### src/rtl/uart_pkg.sv
// Shared UART definitions (receiver now, transmitter later); PARITY state only with UART_RX_PARITY_EN.
// No logic here: constants and the FSM state type only.
package uart_pkg;

  localparam int OVERSAMPLE = 16;
  localparam int MID_START  = 7;

  typedef enum logic [2:0] {
    IDLE   = 3'd0,
    START  = 3'd1,
    DATA   = 3'd2,
`ifdef UART_RX_PARITY_EN
    PARITY = 3'd4,
`endif
    STOP   = 3'd3
  } uart_state_t;

endpackage

### src/rtl/uart_sync2.sv
// Two-flop synchronizer for an idle-high async line; 2-cycle latency, no backpressure.
// Resets to 1 so the receiver sees an idle line while in reset.
module uart_sync2 (
  input  logic i_clock,
  input  logic i_reset,
  input  logic i_d,
  output logic o_q
);

  logic meta;

  always_ff @(posedge i_clock or negedge i_reset) begin
    if (!i_reset) begin
      meta <= 1'b1;
      o_q  <= 1'b1;
    end else begin
      meta <= i_d;
      o_q  <= meta;
    end
  end

endmodule

### src/rtl/uart_rx.sv
// 16x-oversampled UART receiver, LSB first; optional even parity via UART_RX_PARITY_EN.
// Done/error pulses one clock after the stop-bit sample tick; no backpressure, a frame is never stalled.
module uart_rx
  import uart_pkg::*;
#(
  parameter int DATA_BITS  = 8,
  parameter int STOP_TICKS = 16
) (
  input  logic                 i_clock,
  input  logic                 i_reset,
  input  logic                 i_tick,
  input  logic                 i_rx,
  output logic [DATA_BITS-1:0] o_data,
  output logic                 o_rx_done,
`ifdef UART_RX_PARITY_EN
  output logic                 o_parity_err,
`endif
  output logic                 o_frame_err
);

  localparam int              NW          = (DATA_BITS > 1) ? $clog2(DATA_BITS) : 1;
  localparam logic [3:0]      S_MID       = 4'(MID_START);
  localparam logic [3:0]      S_BIT_LAST  = 4'(OVERSAMPLE - 1);
  localparam logic [3:0]      S_STOP_LAST = 4'(STOP_TICKS - 1);
  localparam logic [NW-1:0]   N_LAST      = NW'(DATA_BITS - 1);

  uart_state_t          state_q, state_d;
  logic                 armed_q, armed_d;
  logic [3:0]           s_q, s_d;
  logic [NW-1:0]        n_q, n_d;
  logic [DATA_BITS-1:0] shreg_q, shreg_d;
  logic                 load;
  logic                 rx;
`ifdef UART_RX_PARITY_EN
  logic                 par_q, par_d;
`endif

  uart_sync2 u_sync (
    .i_clock (i_clock),
    .i_reset (i_reset),
    .i_d     (i_rx),
    .o_q     (rx)
  );

  always_comb begin
    state_d = state_q;
    armed_d = armed_q;
    s_d     = s_q;
    n_d     = n_q;
    shreg_d = shreg_q;
    load    = 1'b0;
`ifdef UART_RX_PARITY_EN
    par_d   = par_q;
`endif
    case (state_q)
      // A start edge only counts once the line has been seen idle, so a break yields one frame.
      IDLE: begin
        if (rx) begin
          armed_d = 1'b1;
        end else if (armed_q) begin
          state_d = START;
          s_d     = 4'd0;
          armed_d = 1'b0;
        end
      end
      START: if (i_tick) begin
        if (s_q == S_MID) begin
          s_d     = 4'd0;
          n_d     = '0;
          state_d = rx ? IDLE : DATA;
        end else begin
          s_d = s_q + 4'd1;
        end
      end
      DATA: if (i_tick) begin
        if (s_q == S_BIT_LAST) begin
          s_d     = 4'd0;
          shreg_d = {rx, shreg_q[DATA_BITS-1:1]};
          if (n_q == N_LAST) begin
`ifdef UART_RX_PARITY_EN
            state_d = PARITY;
`else
            state_d = STOP;
`endif
          end else begin
            n_d = n_q + 1'b1;
          end
        end else begin
          s_d = s_q + 4'd1;
        end
      end
`ifdef UART_RX_PARITY_EN
      PARITY: if (i_tick) begin
        if (s_q == S_BIT_LAST) begin
          s_d     = 4'd0;
          par_d   = rx;
          state_d = STOP;
        end else begin
          s_d = s_q + 4'd1;
        end
      end
`endif
      STOP: if (i_tick) begin
        if (s_q == S_STOP_LAST) begin
          s_d     = 4'd0;
          load    = 1'b1;
          state_d = IDLE;
        end else begin
          s_d = s_q + 4'd1;
        end
      end
      default: state_d = IDLE;
    endcase
  end

  always_ff @(posedge i_clock or negedge i_reset) begin
    if (!i_reset) begin
      state_q      <= IDLE;
      armed_q      <= 1'b0;
      s_q          <= 4'd0;
      n_q          <= '0;
      shreg_q      <= '0;
      o_data       <= '0;
      o_rx_done    <= 1'b0;
      o_frame_err  <= 1'b0;
`ifdef UART_RX_PARITY_EN
      par_q        <= 1'b0;
      o_parity_err <= 1'b0;
`endif
    end else begin
      state_q      <= state_d;
      armed_q      <= armed_d;
      s_q          <= s_d;
      n_q          <= n_d;
      shreg_q      <= shreg_d;
      o_rx_done    <= load;
      o_frame_err  <= load & ~rx;
      if (load) o_data <= shreg_q;
`ifdef UART_RX_PARITY_EN
      par_q        <= par_d;
      o_parity_err <= load & ((^shreg_q) ^ par_q);
`endif
    end
  end

endmodule
### config.mk
export PLATFORM = ihp-sg13g2
export DESIGN_NAME = uart_rx
export DESIGN_NICKNAME = d
export VERILOG_FILES = /design/src/rtl/uart_pkg.sv /design/src/rtl/uart_sync2.sv /design/src/rtl/uart_rx.sv
export SDC_FILE = /design/constraint.sdc
export NUM_CORES = 1
export LEC_CHECK = 0
export BUFFER_PORTS_ARGS = -buffer_cell sg13g2_buf_2
export CAP_MARGIN = 40
export CORE_ASPECT_RATIO = 1.2
export CORE_UTILIZATION = 40
export CTS_CLUSTER_DIAMETER = 50
export DETAILED_ROUTE_END_ITERATION = 8
export GPL_TIMING_DRIVEN = 0
export MAX_ROUTING_LAYER = Metal4
export PLACE_DENSITY = 0.61
export SYNTH_ARGS = -nofsm -noshare
export SYNTH_HDL_FRONTEND = slang
export SYNTH_SLANG_ARGS = --single-unit
### constraint.sdc
create_clock -name i_clock -period 2.5 [get_ports i_clock]
set_input_delay 0.125 -clock i_clock [delete_from_list [all_inputs] [get_ports i_clock]]
set_output_delay 0.125 -clock i_clock [all_outputs]
set_load 0.02 [all_outputs]
### ihp-sg13g2_excerpts/config.mk
# From ihp-sg13g2/config.mk (excerpt)
# A value set with ?= is a default, which the design's own settings replace.
export DONT_USE_CELLS += \
sg13g2_lgcp_1 \
sg13g2_sighold \
sg13g2_slgcp_1 \
sg13g2_dfrbp_2
export MIN_ROUTING_LAYER    ?= Metal2
export MAX_ROUTING_LAYER    ?= Metal5
### ihp-sg13g2_excerpts/tech.lef
# From ihp-sg13g2/lef/sg13g2_tech.lef (excerpt)
LAYER Metal2
  TYPE ROUTING ;
  DIRECTION VERTICAL ;
  PITCH 0.48 ;
  WIDTH 0.20 ;
END Metal2
LAYER Metal3
  TYPE ROUTING ;
  DIRECTION HORIZONTAL ;
  PITCH 0.42 ;
  WIDTH 0.20 ;
END Metal3
LAYER Metal4
  TYPE ROUTING ;
  DIRECTION VERTICAL ;
  PITCH 0.48 ;
  WIDTH 0.20 ;
END Metal4
LAYER Metal5
  TYPE ROUTING ;
  DIRECTION HORIZONTAL ;
  PITCH 0.42 ;
  WIDTH 0.20 ;
END Metal5
# From ihp-sg13g2/lef/sg13g2_stdcell.lef (excerpt)
SITE CoreSite
  CLASS CORE ;
  SIZE 0.48 BY 3.78 ;
END CoreSite
### ihp-sg13g2_excerpts/setRC.tcl
# From ihp-sg13g2/setRC.tcl (excerpt)
# Resistance in kohm and capacitance in pF, per um of wire. Final timing uses extracted values instead.
set_layer_rc -layer Metal2 -resistance 2.53519E-03 -capacitance 1.69121E-04
set_layer_rc -layer Metal3 -resistance 1.54329E-03 -capacitance 1.82832E-04
set_layer_rc -layer Metal4 -resistance 6.31424E-04 -capacitance 1.66454E-04
set_layer_rc -layer Metal5 -resistance 6.84051E-04 -capacitance 8.57431E-05
set_wire_rc -signal -resistance 2.07259E-03 -capacitance 1.73072E-04
set_wire_rc -clock -resistance 2.48603E-03 -capacitance 1.44812E-04
### ihp-sg13g2_excerpts/cells.lib
/* Excerpt of the cell library that the flow read, with its values unchanged. It holds, for a
   selection of cell families, the type with the most instances after synthesis of run 1. Some cells
   of the worst setup path after layout of run 1 are included. Some of that path's arcs have their
   delay table, in full. Everything else is left out. */
/* ihp-sg13g2/lib/sg13g2_stdcell_typ_1p20V_25C.lib */
library (sg13g2_stdcell_typ_1p20V_25C) {
  delay_model : table_lookup;
  capacitive_load_unit (1,pf);
  leakage_power_unit : "1pW";
  time_unit : "1ns";
  voltage_unit : "1V";
  nom_temperature : 25;
  nom_voltage : 1.2;
  operating_conditions (sg13g2_stdcell_typ_1p20V_25C) {
    process : 1;
    temperature : 25;
    voltage : 1.2;
  }
  lu_table_template (TIMING_DELAY_7x7ds1) {
    variable_1 : input_net_transition;
    variable_2 : total_output_net_capacitance;
  }
  cell (sg13g2_a21oi_1) {
    area : 9.072;
    cell_leakage_power : 114.477;
    pin (Y) {
      direction : "output";
      function : "!((A1*A2)+B1)";
    }
    pin (A1) {
      direction : "input";
      capacitance : 0.00301392;
    }
    pin (A2) {
      direction : "input";
      capacitance : 0.00304949;
    }
    pin (B1) {
      direction : "input";
      capacitance : 0.00287829;
    }
  }
  cell (sg13g2_buf_8) {
    area : 23.5872;
    pin (X) {
      direction : "output";
      function : "A";
      timing () {
        related_pin : "A";
        timing_sense : positive_unate;
        timing_type : combinational;
        cell_rise (TIMING_DELAY_7x7ds1) {
          index_1 ("0.0186, 0.0966, 0.174, 0.3294, 0.6408, 1.263, 2.5074");
          index_2 ("0.001, 0.1872, 0.312, 0.5184, 0.864, 1.44, 2.4");
          values ( \
            "0.0558704, 0.128711, 0.172578, 0.244419, 0.365035, 0.565099, 0.898737", \
            "0.0936785, 0.167695, 0.211413, 0.283443, 0.403843, 0.604508, 0.938082", \
            "0.118276, 0.194256, 0.23788, 0.309986, 0.430223, 0.630608, 0.964049", \
            "0.153844, 0.234287, 0.277558, 0.348997, 0.468887, 0.668695, 1.00243", \
            "0.202884, 0.292883, 0.335451, 0.406911, 0.526009, 0.725633, 1.05896", \
            "0.269509, 0.377137, 0.419155, 0.489546, 0.608051, 0.806617, 1.13888", \
            "0.359444, 0.487487, 0.536873, 0.606497, 0.725066, 0.923544, 1.25452" \
          );
        }
      }
    }
    pin (A) {
      direction : "input";
      capacitance : 0.00856578;
    }
  }
  cell (sg13g2_dfrbpq_1) {
    area : 48.9888;
    cell_leakage_power : 510.516;
    pin (Q) {
      direction : "output";
      function : "IQ";
      timing () {
        related_pin : "CLK";
        timing_sense : non_unate;
        timing_type : rising_edge;
        cell_rise (TIMING_DELAY_7x7ds1) {
          index_1 ("0.0186, 0.0966, 0.174, 0.3294, 0.6408, 1.263, 2.5074");
          index_2 ("0.001, 0.0234, 0.039, 0.0648, 0.108, 0.18, 0.3");
          values ( \
            "0.156312, 0.221556, 0.264872, 0.336742, 0.456284, 0.655461, 0.98727", \
            "0.193883, 0.259702, 0.303134, 0.374646, 0.494267, 0.693571, 1.02603", \
            "0.219552, 0.28525, 0.328671, 0.400172, 0.519756, 0.718981, 1.05283", \
            "0.258003, 0.323679, 0.367198, 0.438686, 0.558207, 0.75734, 1.0894", \
            "0.313349, 0.378983, 0.422406, 0.494019, 0.613563, 0.812697, 1.14462", \
            "0.389671, 0.455303, 0.498808, 0.570266, 0.689911, 0.889149, 1.22102", \
            "0.492522, 0.55849, 0.601935, 0.673454, 0.793027, 0.992345, 1.32417" \
          );
        }
      }
    }
    pin (CLK) {
      direction : "input";
      capacitance : 0.00276968;
    }
    pin (D) {
      direction : "input";
      capacitance : 0.00141962;
    }
    pin (RESET_B) {
      direction : "input";
      capacitance : 0.00508666;
    }
    ff (IQ,IQN) {
      clear : "RESET_B'";
      clocked_on : "CLK";
      next_state : "D";
    }
  }
  cell (sg13g2_mux2_1) {
    area : 18.144;
    cell_leakage_power : 246.339;
    pin (X) {
      direction : "output";
      function : "(!S*A0)+(S*A1)";
    }
    pin (A0) {
      direction : "input";
      capacitance : 0.00278055;
    }
    pin (A1) {
      direction : "input";
      capacitance : 0.00288461;
    }
    pin (S) {
      direction : "input";
      capacitance : 0.00505031;
    }
  }
  cell (sg13g2_nor2b_1) {
    area : 9.072;
    pin (Y) {
      direction : "output";
      function : "!(A+!B_N)";
      timing () {
        related_pin : "B_N";
        timing_sense : positive_unate;
        timing_type : combinational;
        cell_rise (TIMING_DELAY_7x7ds1) {
          index_1 ("0.0186, 0.0966, 0.174, 0.3294, 0.6408, 1.263, 2.5074");
          index_2 ("0.001, 0.0234, 0.039, 0.0648, 0.108, 0.18, 0.3");
          values ( \
            "0.0718906, 0.203199, 0.292994, 0.441362, 0.689935, 1.10338, 1.79305", \
            "0.105429, 0.236985, 0.327056, 0.475574, 0.724119, 1.13847, 1.82787", \
            "0.126989, 0.258726, 0.348764, 0.49739, 0.746092, 1.15988, 1.85035", \
            "0.15766, 0.290193, 0.380441, 0.529099, 0.777586, 1.19165, 1.88131", \
            "0.199678, 0.335331, 0.425212, 0.574097, 0.822785, 1.23694, 1.92687", \
            "0.257633, 0.399417, 0.489182, 0.638048, 0.887326, 1.3009, 1.99071", \
            "0.33249, 0.488753, 0.578974, 0.728364, 0.977157, 1.39116, 2.08124" \
          );
        }
      }
    }
    pin (A) {
      direction : "input";
      capacitance : 0.00292348;
    }
    pin (B_N) {
      direction : "input";
      capacitance : 0.00226593;
    }
  }
  cell (sg13g2_o21ai_1) {
    area : 9.072;
    cell_leakage_power : 126.64;
    pin (Y) {
      direction : "output";
      function : "!((A1+A2)*B1)";
    }
    pin (A1) {
      direction : "input";
      capacitance : 0.00337155;
    }
    pin (A2) {
      direction : "input";
      capacitance : 0.0033406;
    }
    pin (B1) {
      direction : "input";
      capacitance : 0.00320963;
    }
  }
}
# == The excerpt's cells in the synthesized netlist of run 1 ==
# synth_cells_by_type
lib_cell,n,total_area_um2
dfrbpq_1,30,1469.7
mux2_1,15,272.2
a21oi_1,9,81.6
o21ai_1,9,81.6
buf_8,5,117.9
nor2b_1,2,18.1
types not in the excerpt (19),45,410.0
all cells,115,2451.2

# == Worst setup path after layout of run 1, arc by arc ==
# Loads are pin plus wire capacitance. Wire resistance can move a delay away from a plain table lookup.
# layout_launch
path_kind,register to register
launch_clock_arrival_ns,0.2183
# layout_path_arcs
lib_cell,arc,edge_in_out,wire_delay_in_ns,in_slew_ns,load_pF,cell_delay_ns,out_arrival_ns
dfrbpq_1,CLK->Q,rise->rise,0.0000,0.0373,0.0097,0.1906,0.4090
buf_8,A->X,rise->rise,0.0001,0.0489,0.0144,0.0758,0.4848
buf_1,A->X,rise->rise,0.0002,0.0220,0.0386,0.1592,0.6443
nor2b_1,B_N->Y,rise->rise,0.0001,0.1624,0.0186,0.2270,0.8714
and3_1,B->X,rise->rise,0.0001,0.1746,0.0099,0.1835,1.0550
buf_8,A->X,rise->rise,0.0001,0.0588,0.0154,0.0810,1.1362
buf_1,A->X,rise->rise,0.0001,0.0230,0.0477,0.1845,1.3208
mux2_1,S->X,rise->fall,0.0006,0.1988,0.0032,0.2045,1.5259
# layout_capture
arrival_time_ns,1.5260
required_ns,2.6017
slack_ns,1.0758

==> flow_summary_export.csv, run 1 <==
group,metric,value,unit
yosys,ys_dominant_reg_cell,"dfrbpq_1",
critical_path,start_kind,"flip-flop",
yosys,ys.warnings.count,1,
timing,slew_headroom,88.2,%
floorplan,rows,22,
routing,ant_nets,0,
routing,post_drt_wl_per_cell,23.8,um
global_route,first_global_vias,979,
yosys,yosys.area.top_type,"dfrbpq_1",
critical_path,crit_type,"reg2reg",
critical_path,cp_slowest_cell,"nor2b_1",
clocking,numCtsBuffers,9,
yosys,synth_top_area_share,60.0,%
timing,min_period,1.42,ns
layout,final_nets,155,
job,cap_violations,0,
routing,vias,921,
floorplan,dieWidth,106,um
yosys,syn-num-nets,119,
layout,insertedDiodeCount,0,
routing,wl_metal4,29,um
timing,fin_crit_sh,57.0,%
floorplan,start_util,41.5,%
global_route,grt_pass1_wl,5810,um
power_and_ir_drop,vdd_ir_drop_max,0.00636,V
yosys,yosysSeqAreaShare,60.0,%
placed_design,port_buffers,13,
power_and_ir_drop,powerDensity,487,nW/um^2
routing,wl_metal2,2000,um
critical_path,endpoint_kind,"flip-flop",
clocking,post_cts.repair.setup_buffers,0,
routing,route.metal3.wl,1560,um
timing,fmax,702,MHz
clocking,cts_buffer_depth,2,
floorplan,tap_cells,0,
global_route,antenna_found_initial,0,
routing,drt_iter0_drc,22,
placed_design,dpl.cell_count,139,
floorplan,io_pins,14,
critical_path,max_stage_delay,0.23,ns
timing,skew,0.00377,ns
layout,syn_to_final_growth,14.5,%
timing,drv_fanout,0,
layout,stdcell_count,151,
routing,drt_wl_total,3600,um
floorplan,coreArea,5910,um^2
clocking,cts.clk_slew.worst_paths,0.04,ns
layout,fillers,352,
timing,worst_pin_slew,0.295,ns
floorplan,die_h,121,um
placed_design,dp_hpwl,2620,um
placed_design,placed_area,2650,um^2
timing,setup_tns,0,ns
layout,layout-drive-gt1-share,19.2,%
yosys,syn_inst,115,
global_route,grt_max_degree,9,
clocking,clkSinkCount,30,
clocking,cts_tree,"done",
yosys,synth_cell_types,25,
min_path,holdCritPathClass,"in2reg",
yosys,synth.area.top_cells,"dfrbpq_1 60%, mux2_1 11%, buf_8 4.8%",
floorplan,die-area,12900,um^2
global_route,grt_remaining_overflow,0,
yosys,ys_ff_latch,30,
global_route,track_usage,6.13,%
timing,rsz0062_at_grt,"false",
yosys,synth_most_common_cell,"dfrbpq_1",
routing,route.detailed.drc,0,
placed_design,gp_congestion,0.560,
yosys,ys_top_cells_by_count,"30 x dfrbpq_1, 15 x mux2_1, 9 x a21oi_1, 9 x nor2_1, 9 x o21ai_1",
timing,timing_hold_violations_final,0,
timing,finalMaxSlewViolations,0,
timing,setup-violations-final,0,
critical_path,crit_chain,"buf_8 -> buf_1 -> nor2b_1 -> and3_1 -> buf_8 -> buf_1 -> mux2_1",
critical_path,crit_arrival,1.53,ns
clocking,clk_latency,0.22,ns
clocking,clockRootBuffer,"buf_4",
routing,vias_per_cell,6.10,
routing,drtPass1Iterations,4,
critical_path,cp.required,2.60,ns
critical_path,cp_max_fo,8,
yosys,postSynthAreaPerCell,21.3,um^2
outcome,outcome,"completed",
clocking,h-tree-depth,3,
yosys,synth_area,2450,um^2
layout,final_area,2810,um^2
power_and_ir_drop,leakage,0.207,uW
==> final cells by class <==
type	instances	area (um^2)	share of cell area, %
clock buffers	9	131	4.65
clock inverters	2	10.9	0.388
inverters	4	21.8	0.776
repair buffers	25	214	7.63
plain buffers	6	125	4.46
flip-flops and latches	30	1470	52.4
multi-input cells	75	835	29.7
==> per-stage QoR <==
step                      worst slack (ns)  power, uW  utilization [%]  hold slack, ns
after global placement                1.50       1100             43.5           0.184
after floorplan                       1.56       1040                -           0.176
after global routing                 0.981       1430             47.5           0.147
after detailed placement              1.10       1120             44.8           0.185
final                                 1.08       1370             47.5           0.145
after CTS                             1.08       1370             47.5           0.134
==> state kept, by name, indices dropped and copies added (netlist names) <==
register,count
armed_q,1
n_q,3
o_data,8
o_frame_err,1
o_rx_done,1
s_q,4
shreg_q,8
state_q,2
u_sync.meta,1
u_sync.o_q,1
==> kinds of logic after synthesis <==
| family | after synthesis | share of synthesized area (%) |
|---|---|---|
| simple gates | 37 | 13.5 |
| flops | 30 | 60.0 |
| compound gates | 20 | 7.70 |
| mux | 15 | 11.1 |
| buf+inv | 10 | 6.00 |
| xor+xnor | 3 | 1.78 |
==> layer usage <==
metal / GRT usage (%) / part of all wire [%] / vias to the layer above
Metal5: - / 0 / -
Metal4: 0 / 0.81 / 0
Metal3: 6.72 / 43 / 8
Metal2: 11.5 / 56 / 417
Metal1: - / - / 496
==> cells in the final DEF (no fill, tap or decap) <==
cell and n:
nor2_1 9, nand2_1 6, nor2_2 1, buf_1 12, nor3_1 1, buf_8 5, nand4_1 2, mux2_1 15
dfrbpq_1 30, a221oi_1 1, and4_1 1, and2_1 1, a22oi_1 1, xnor2_1 1, o21ai_1 9, inv_1 6
nor2b_1 2, nand2_2 1, buf_4 9, or2_1 1, nand3_1 6, buf_2 13, nor4_1 1, dlygate4sd3_1 1
nand2b_1 3, xor2_1 2, and3_1 2, a21oi_1 9
==> what timing repair did <==
| action | in CTS | in global routing |
|---|---|---|
| hold buffers | 1 | 0 |
| resized for setup | 0 | 0 |
| setup endpoints to repair | 0 | 0 |
| endpoints found under the hold margin | 1 | 0 |
==> power by group <==
group          switching [uW]  internal (uW)
Sequential               42.5            774
Combinational             157            147
Clock                     113            134
==> final timing paths <==
check | start | to | slack [ns] | depth (start not counted)
min | i_tick | s_q[1]$_DFFE_PN0P_ | 0.14 | 3
min in group asynchronous | i_reset | s_q[3]$_DFFE_PN0P_ | 0.28 | 2
max in group asynchronous | i_reset | o_data[4]$_DFFE_PN0P_ | 1.89 | 3
max reg2reg | state_q[1]$_DFFE_PN0P_ | shreg_q[3]$_DFFE_PN0P_ | 1.08 | 7
max | state_q[1]$_DFFE_PN0P_ | shreg_q[3]$_DFFE_PN0P_ | 1.08 | 7
min reg2reg | u_sync.meta$_DFF_PN1_ | u_sync.o_q$_DFF_PN1_ | 0.20 | 0
==> critical path, delay by kind of cell, from the launching register on <==
kind | cells | cell delay [ns]
simple gates | 2 | 0.41
mux | 1 | 0.20
flops | 1 | 0.19
buf+inv | 4 | 0.50
No activity file was read; power rests on OpenSTA's default activity.
==> run 2, diff against run 1 <==
Settings changed: ABC_AREA from default to 1, PLACE_DENSITY 0.61 to 0.64.
Clock period 2.5 ns to 1.2 ns, I/O delays scaled along.
==> run 2 against run 1 <==
Compared with the run above:
- combinational power increased by 31%
- die area grew 0.15%
- setup slack worse by 0.99 ns
- sequential share of layout area fell by 0.64 points
- largest cell class unchanged
- critical endpoint is now o_data[3]$_DFFE_PN0P_
- final area rose by 1.2%
- maximum frequency rose by 28%
- clock skew fell by 0.00080 ns
- global-route usage grew 0.44 points
- synthesized cell count up 30%
==> flow_summary_export.csv, run 2 <==
group,metric,value,unit
layout,layout_common_cells,"35 x nand2_1, 30 x dfrbpq_1, 24 x inv_1",
routing,post_drt_wl_per_cell,20.3,um
global_route,first_global_vias,1068,
yosys,ys_top_cells_by_count,"35 x nand2_1, 30 x dfrbpq_1, 22 x inv_1, 18 x o21ai_1, 12 x nor2_1",
clocking,numCtsBuffers,9,
critical_path,cp_max_fo,8,
routing,ant_nets,0,
critical_path,path_buf_inv,4,
floorplan,start_util,41.6,%
critical_path,critical_path.top_delay_family,"buffers and inverters",
yosys,synth.area.top_cells,"dfrbpq_1 60%, nand2_1 10%, o21ai_1 6.6%",
placed_design,dp_hpwl,2820,um
timing,fmax,896,MHz
routing,vias_per_cell,5.61,
yosys,synth_most_common_cell,"nand2_1",
global_route,antenna_found_initial,0,
yosys,synth_top_area_share,59.8,%
critical_path,cp-startpoint,"s_q[0]$_DFFE_PN0P_",
floorplan,die-area,12900,um^2
routing,drtPass1Iterations,2,
layout,syn_to_final_growth,15.7,%
yosys,yosys.area_share.xor_xnor,0,%
floorplan,die_h,121,um
timing,worst_pin_slew,0.238,ns
layout,stdcell_count,188,
critical_path,start_kind,"flip-flop",
clocking,clk_latency,0.22,ns
floorplan,io_pins,14,
layout,final_nets,192,
timing,skew,0.00296,ns
yosys,syn_inst,150,
critical_path,cp.required,1.29,ns
yosys,yosys.area.top_type,"dfrbpq_1",
yosys,postSynthAreaPerCell,16.4,um^2
yosys,synth_comb_area_leader,"simple AND/OR/NAND/NOR gates",
yosys,synth_mux_area_share,0,%
critical_path,crit_end,"o_data[3]$_DFFE_PN0P_",
critical_path,r2r_cells,8,
job,cap_violations,0,
critical_path,crit_top_cell,"buf_4",
critical_path,endpoint_kind,"flip-flop",
yosys,ys_dominant_reg_cell,"dfrbpq_1",
routing,drt_iter0_drc,49,
layout,reg.largest.list,"o_data (8), shreg_q (8), s_q (4)",
clocking,clockRootBuffer,"buf_4",
yosys,ys.warnings.count,1,
floorplan,rows,22,
global_route,grt_pass1_wl,6240,um
timing,slew_headroom,90.5,%
critical_path,crit_chain,"nand2_2 -> nor3_2 -> nand3_1 -> buf_4 -> buf_4 -> buf_8 -> buf_4 -> o21ai_1",
clocking,h-tree-depth,3,
critical_path,cp.depth,8,
timing,finalMaxSlewViolations,0,
routing,wl_metal2,2260,um
routing,route.detailed.drc,0,
placed_design,port_buffers,13,
routing,wl_metal4,38,um
clocking,clkSinkCount,30,
power_and_ir_drop,powerDensity,881,nW/um^2
yosys,synth_area,2460,um^2
clocking,cts.clk_slew.worst_paths,0.04,ns
timing,fin_crit_sh,93.0,%
critical_path,crit_arrival,1.21,ns
clocking,cts_buffer_depth,2,
placed_design,dpl.cell_count,171,
layout,insertedDiodeCount,0,
critical_path,max_stage_delay,0.20,ns
timing,min_period,1.12,ns
timing,drv_fanout,0,
routing,vias,1055,
timing,timing_hold_violations_final,0,
critical_path,crit_type,"reg2reg",
power_and_ir_drop,leakage,0.204,uW
yosys,synth_cell_types,16,
critical_path,r2r_start,"s_q[0]$_DFFE_PN0P_",
timing,setup-violations-final,0,
outcome,outcome,"completed",
min_path,holdCritPathClass,"in2reg",
layout,layout-drive-gt1-share,20.2,%
clocking,cts_tree,"done",
power_and_ir_drop,design_power_total,2500,uW
yosys,yosysSeqAreaShare,59.8,%
power_and_ir_drop,vdd_ir_drop_max,0.00899,V
yosys,yosys.area_share.simple,23.3,%
global_route,grt_max_degree,9,
yosys,synth_compound_area_share,8.64,%
global_route,track_usage,6.57,%
layout,final_common_cell,"nand2_1",
floorplan,coreArea,5910,um^2
placed_design,gp_congestion,0.582,
floorplan,dieWidth,107,um
critical_path,rr_endpoint,"o_data[3]$_DFFE_PN0P_",
floorplan,tap_cells,0,
global_route,grt_remaining_overflow,0,
critical_path,r2r_slack,0.08,ns
routing,drt_wl_total,3820,um
yosys,syn-num-nets,154,
routing,route.metal3.wl,1530,um
critical_path,cp_slowest_cell,"dfrbpq_1",
yosys,ys_ff_latch,30,
## run 2: changes by cell type after synthesis, sizes merged, moves of 3 or more
cell and delta:
nand2b -3, nor3 +3, inv +19, nand2 +34
a21oi -5, mux2 -15, nor2 +4, o21ai +9
## run 2: worst min-delay path by stage
| stage | from | endpoint | slack, ns | cells after the start |
|---|---|---|---|---|
| final | i_tick | s_q[3]$_DFFE_PN0P_ | 0.11 | 5 |
| after global routing | i_tick | s_q[3]$_DFFE_PN0P_ | 0.1 | 5 |
| after CTS | i_tick | s_q[3]$_DFFE_PN0P_ | 0.1 | 5 |
| after detailed placement | i_rx | u_sync.meta$_DFF_PN1_ | 0.17 | 2 |
| after global placement | i_rx | u_sync.meta$_DFF_PN1_ | 0.17 | 2 |
| after floorplan | i_rx | u_sync.meta$_DFF_PN1_ | 0.11 | 1 |
## run 2: area by class of cell
cell class	instances	area [um^2]
fillers	353	3070
clock buffers	9	131
inverters	23	127
flip-flops and latches	30	1470
repair buffers	27	243
plain buffers	4	76.2
clock inverters	2	10.9
multi-input cells	93	784
## run 2: kinds of logic after synthesis
| family | after synthesis |
|---|---|
| buf+inv | 27 |
| simple gates | 70 |
| flops | 30 |
| compound gates | 23 |
## run 2: what timing repair did
action,CTS,global route
resized for setup,3,1
endpoints found under the setup margin,8,13
endpoints found under the hold margin,1,0
setup buffers,0,5
hold buffers,1,0
gates cloned,0,0
pin swaps,1,3
## run 2: metal layers
layer	vias to the layer above	global-route usage [%]	share of wire, %
Metal5	-	-	0
Metal4	0	0	0.99
Metal3	6	6.72	40
Metal2	480	12.9	59
Metal1	569	-	-
## run 2: worst register-to-register path, delay by kind of cell, from the launching register on
family / cells / stage delay (ns)
simple gates: 3 / 0.32
flops: 1 / 0.20
compound gates: 1 / 0.09
buf+inv: 4 / 0.36
## run 2: metrics by stage
step	setup slack (ns)	setup TNS [ns]	instance area (um^2)	hold WS, ns	utilization (%)
after floorplan	0.347	0	2460	0.111	-
after global placement	0.219	0	2570	0.168	43.6
after detailed placement	-0.116	-0.738	2630	0.169	44.6
after CTS	0.0146	0	2800	0.0957	47.4
after global routing	-0.00442	-0.00561	2840	0.0994	48.1
final	0.0835	0	2840	0.106	48.1
## run 2: where the power goes
group / switching, uW / internal, uW
Sequential: 65.1 / 1530
Clock: 234 / 278
Combinational: 255 / 142
==> run 3, diff against run 2 <==
Settings changed: GPL_TIMING_DRIVEN 0 to default.
==> run 3 against run 2 <==
Compared with the run above:
- final area decreased by 4.5%
- critical path depth decreased by 3
- setup slack improved by 0.058 ns
- count of clock-buffer cells in the layout unchanged
- sequential power about the same
- maximum frequency increased by 5.5%
- largest cell class unchanged
==> flow_summary_export.csv, run 3 (same netlist as run 2, synthesis figures left out) <==
group,metric,value,unit
power_and_ir_drop,comb_power_share,14.7,%
critical_path,critical_path.top_delay_family,"simple AND/OR/NAND/NOR gates",
layout,final_common_cell,"nand2_1",
routing,ant_nets,0,
timing,min_period,1.06,ns
timing,fin_crit_sh,88.2,%
routing,top_layer,"Metal4",
critical_path,max_stage_delay,0.21,ns
min_path,holdCritPathClass,"in2async",
job,cap_violations,0,
timing,slew_headroom,91.3,%
layout,layout_common_cells,"35 x nand2_1, 30 x dfrbpq_1, 24 x inv_1",
floorplan,tap_cells,0,
power_and_ir_drop,switching_share,21.5,%
routing,drtPass1Iterations,5,
placed_design,dp_hpwl,2600,um
routing,drt_iter0_drc,34,
layout,insertedDiodeCount,0,
timing,worst_pin_slew,0.217,ns
floorplan,die-area,12900,um^2
floorplan,dieWidth,107,um
critical_path,cp_slowest_cell,"nand3_1",
layout,reg.largest.list,"o_data (8), shreg_q (8), s_q (4)",
timing,skew,0.00390,ns
power_and_ir_drop,leakage,0.209,uW
critical_path,endpoint_kind,"flip-flop",
clocking,clockRootBuffer,"buf_4",
timing,fmax,945,MHz
layout,final_area,2710,um^2
layout,syn_to_final_growth,10.5,%
critical_path,crit_arrival,1.14,ns
clocking,h-tree-depth,3,
routing,vias,993,
timing,setup_tns,0,ns
clocking,cts_tree,"done",
layout,final_nets,183,
floorplan,die_h,121,um
critical_path,crit_type,"reg2reg",
placed_design,port_buffers,13,
power_and_ir_drop,vdd_ir_drop_max,0.00608,V
layout,stdcell_count,179,
timing,drv_fanout,0,
global_route,grt_max_degree,9,
outcome,outcome,"completed",
power_and_ir_drop,clockPowerShare,20.5,%
placed_design,dpl.cell_count,167,
clocking,numCtsBuffers,9,
floorplan,coreArea,5910,um^2
critical_path,cp_max_fo,8,
critical_path,start_kind,"flip-flop",
routing,route.detailed.drc,0,
routing,post_drt_wl_per_cell,19.0,um
clocking,cts_buffer_depth,2,
routing,drt_wl_total,3400,um
power_and_ir_drop,net-switching-power,529,uW
global_route,grt_pass1_wl,5830,um
timing,setup-violations-final,0,
layout,layout-drive-gt1-share,17.9,%
power_and_ir_drop,seqPwrFrac,64.8,%
floorplan,rows,22,
clocking,postCtsHoldBufs,1,
placed_design,gp_congestion,0.577,
timing,finalMaxSlewViolations,0,
clocking,clkSinkCount,30,
power_and_ir_drop,p_int,1930,uW
global_route,track_usage,6.03,%
clocking,cts.clk_slew.worst_paths,0.04,ns
global_route,grt_remaining_overflow,0,
critical_path,path_buf_inv,1,
routing,vias_per_cell,5.55,
power_and_ir_drop,powerDensity,907,nW/um^2
routing,route.metal3.wl,1440,um
global_route,antenna_found_initial,0,
routing,wl_metal2,1900,um
clocking,cts_resized,0,
timing,rsz0062_at_grt,"false",
critical_path,cp.required,1.28,ns
clocking,clk_latency,0.22,ns
floorplan,io_pins,14,
timing,timing.hold.ws,0.0764,ns
floorplan,start_util,41.6,%
routing,wl_metal4,58,um
global_route,first_global_vias,1001,
clocking,post_cts.repair.setup_buffers,0,
placed_design,placed_area,2560,um^2
critical_path,crit_chain,"nand2_2 -> nor3_2 -> nand3_1 -> buf_1 -> o21ai_1",
timing,timing_hold_violations_final,0,
-- run 3: cell count changes in the layout (fill, tap and decap cells not counted) --
cell,previous run,this run
buf_4,13,9
buf_1,11,8
buf_8,2,0
-- run 3: area by class of cell --
type                       instances  area, um^2
timing repair buffer              22         192
multi-input combinational         93         784
sequential                        30        1470
inverter                          23         127
clock buffer                       9         131
fill                             371        3190
clock inverter                     2        10.9
-- run 3: path summary, 6_finish.rpt --
kind / start / end / slack [ns] / cells past startpoint
worst max-delay path: s_q[0]$_DFFE_PN0P_ / o_data[4]$_DFFE_PN0P_ / 0.14 / 5
worst max register to register: s_q[0]$_DFFE_PN0P_ / o_data[4]$_DFFE_PN0P_ / 0.14 / 5
max in group asynchronous: i_reset / o_data[0]$_DFFE_PN0P_ / 0.83 / 2
min in group i_clock: i_tick / s_q[3]$_DFFE_PN0P_ / 0.10 / 5
worst min register to register: u_sync.meta$_DFF_PN1_ / u_sync.o_q$_DFF_PN1_ / 0.20 / 0
worst min-delay path: i_reset / o_data[5]$_DFFE_PN0P_ / 0.08 / 1
-- run 3: per-stage QoR --
stage	utilization, %	setup WS (ns)	total power [uW]
6_report	45.9	0.142	2460
3_5_place_dp	43.3	0.130	1970
4_1_cts	45.9	0.125	2480
5_1_grt	45.9	0.00963	2590
3_3_place_gp	43.3	0.188	1950
2_1_floorplan	-	0.347	1880
-- run 3: worst reg2reg max path, stage by stage (launching register included) --
cell and delay (ns):
dfrbpq_1 0.19, nand2_2 0.09, nor3_2 0.14, nand3_1 0.21, buf_1 0.19, o21ai_1 0.11
-- run 3: per-layer routing --
metal   track usage, %  up-vias
Metal5               -        -
Metal4               0        0
Metal3            6.49       16
Metal2            11.5      426
Metal1               -      551
-- run 3: power groups by stage --
stage	registers, uW	logic [uW]	clock network [uW]
floorplan	1590	283	0
global placement	1610	343	0
detailed placement	1610	356	0
CTS	1600	359	523
global route	1610	416	571
finish	1600	362	505
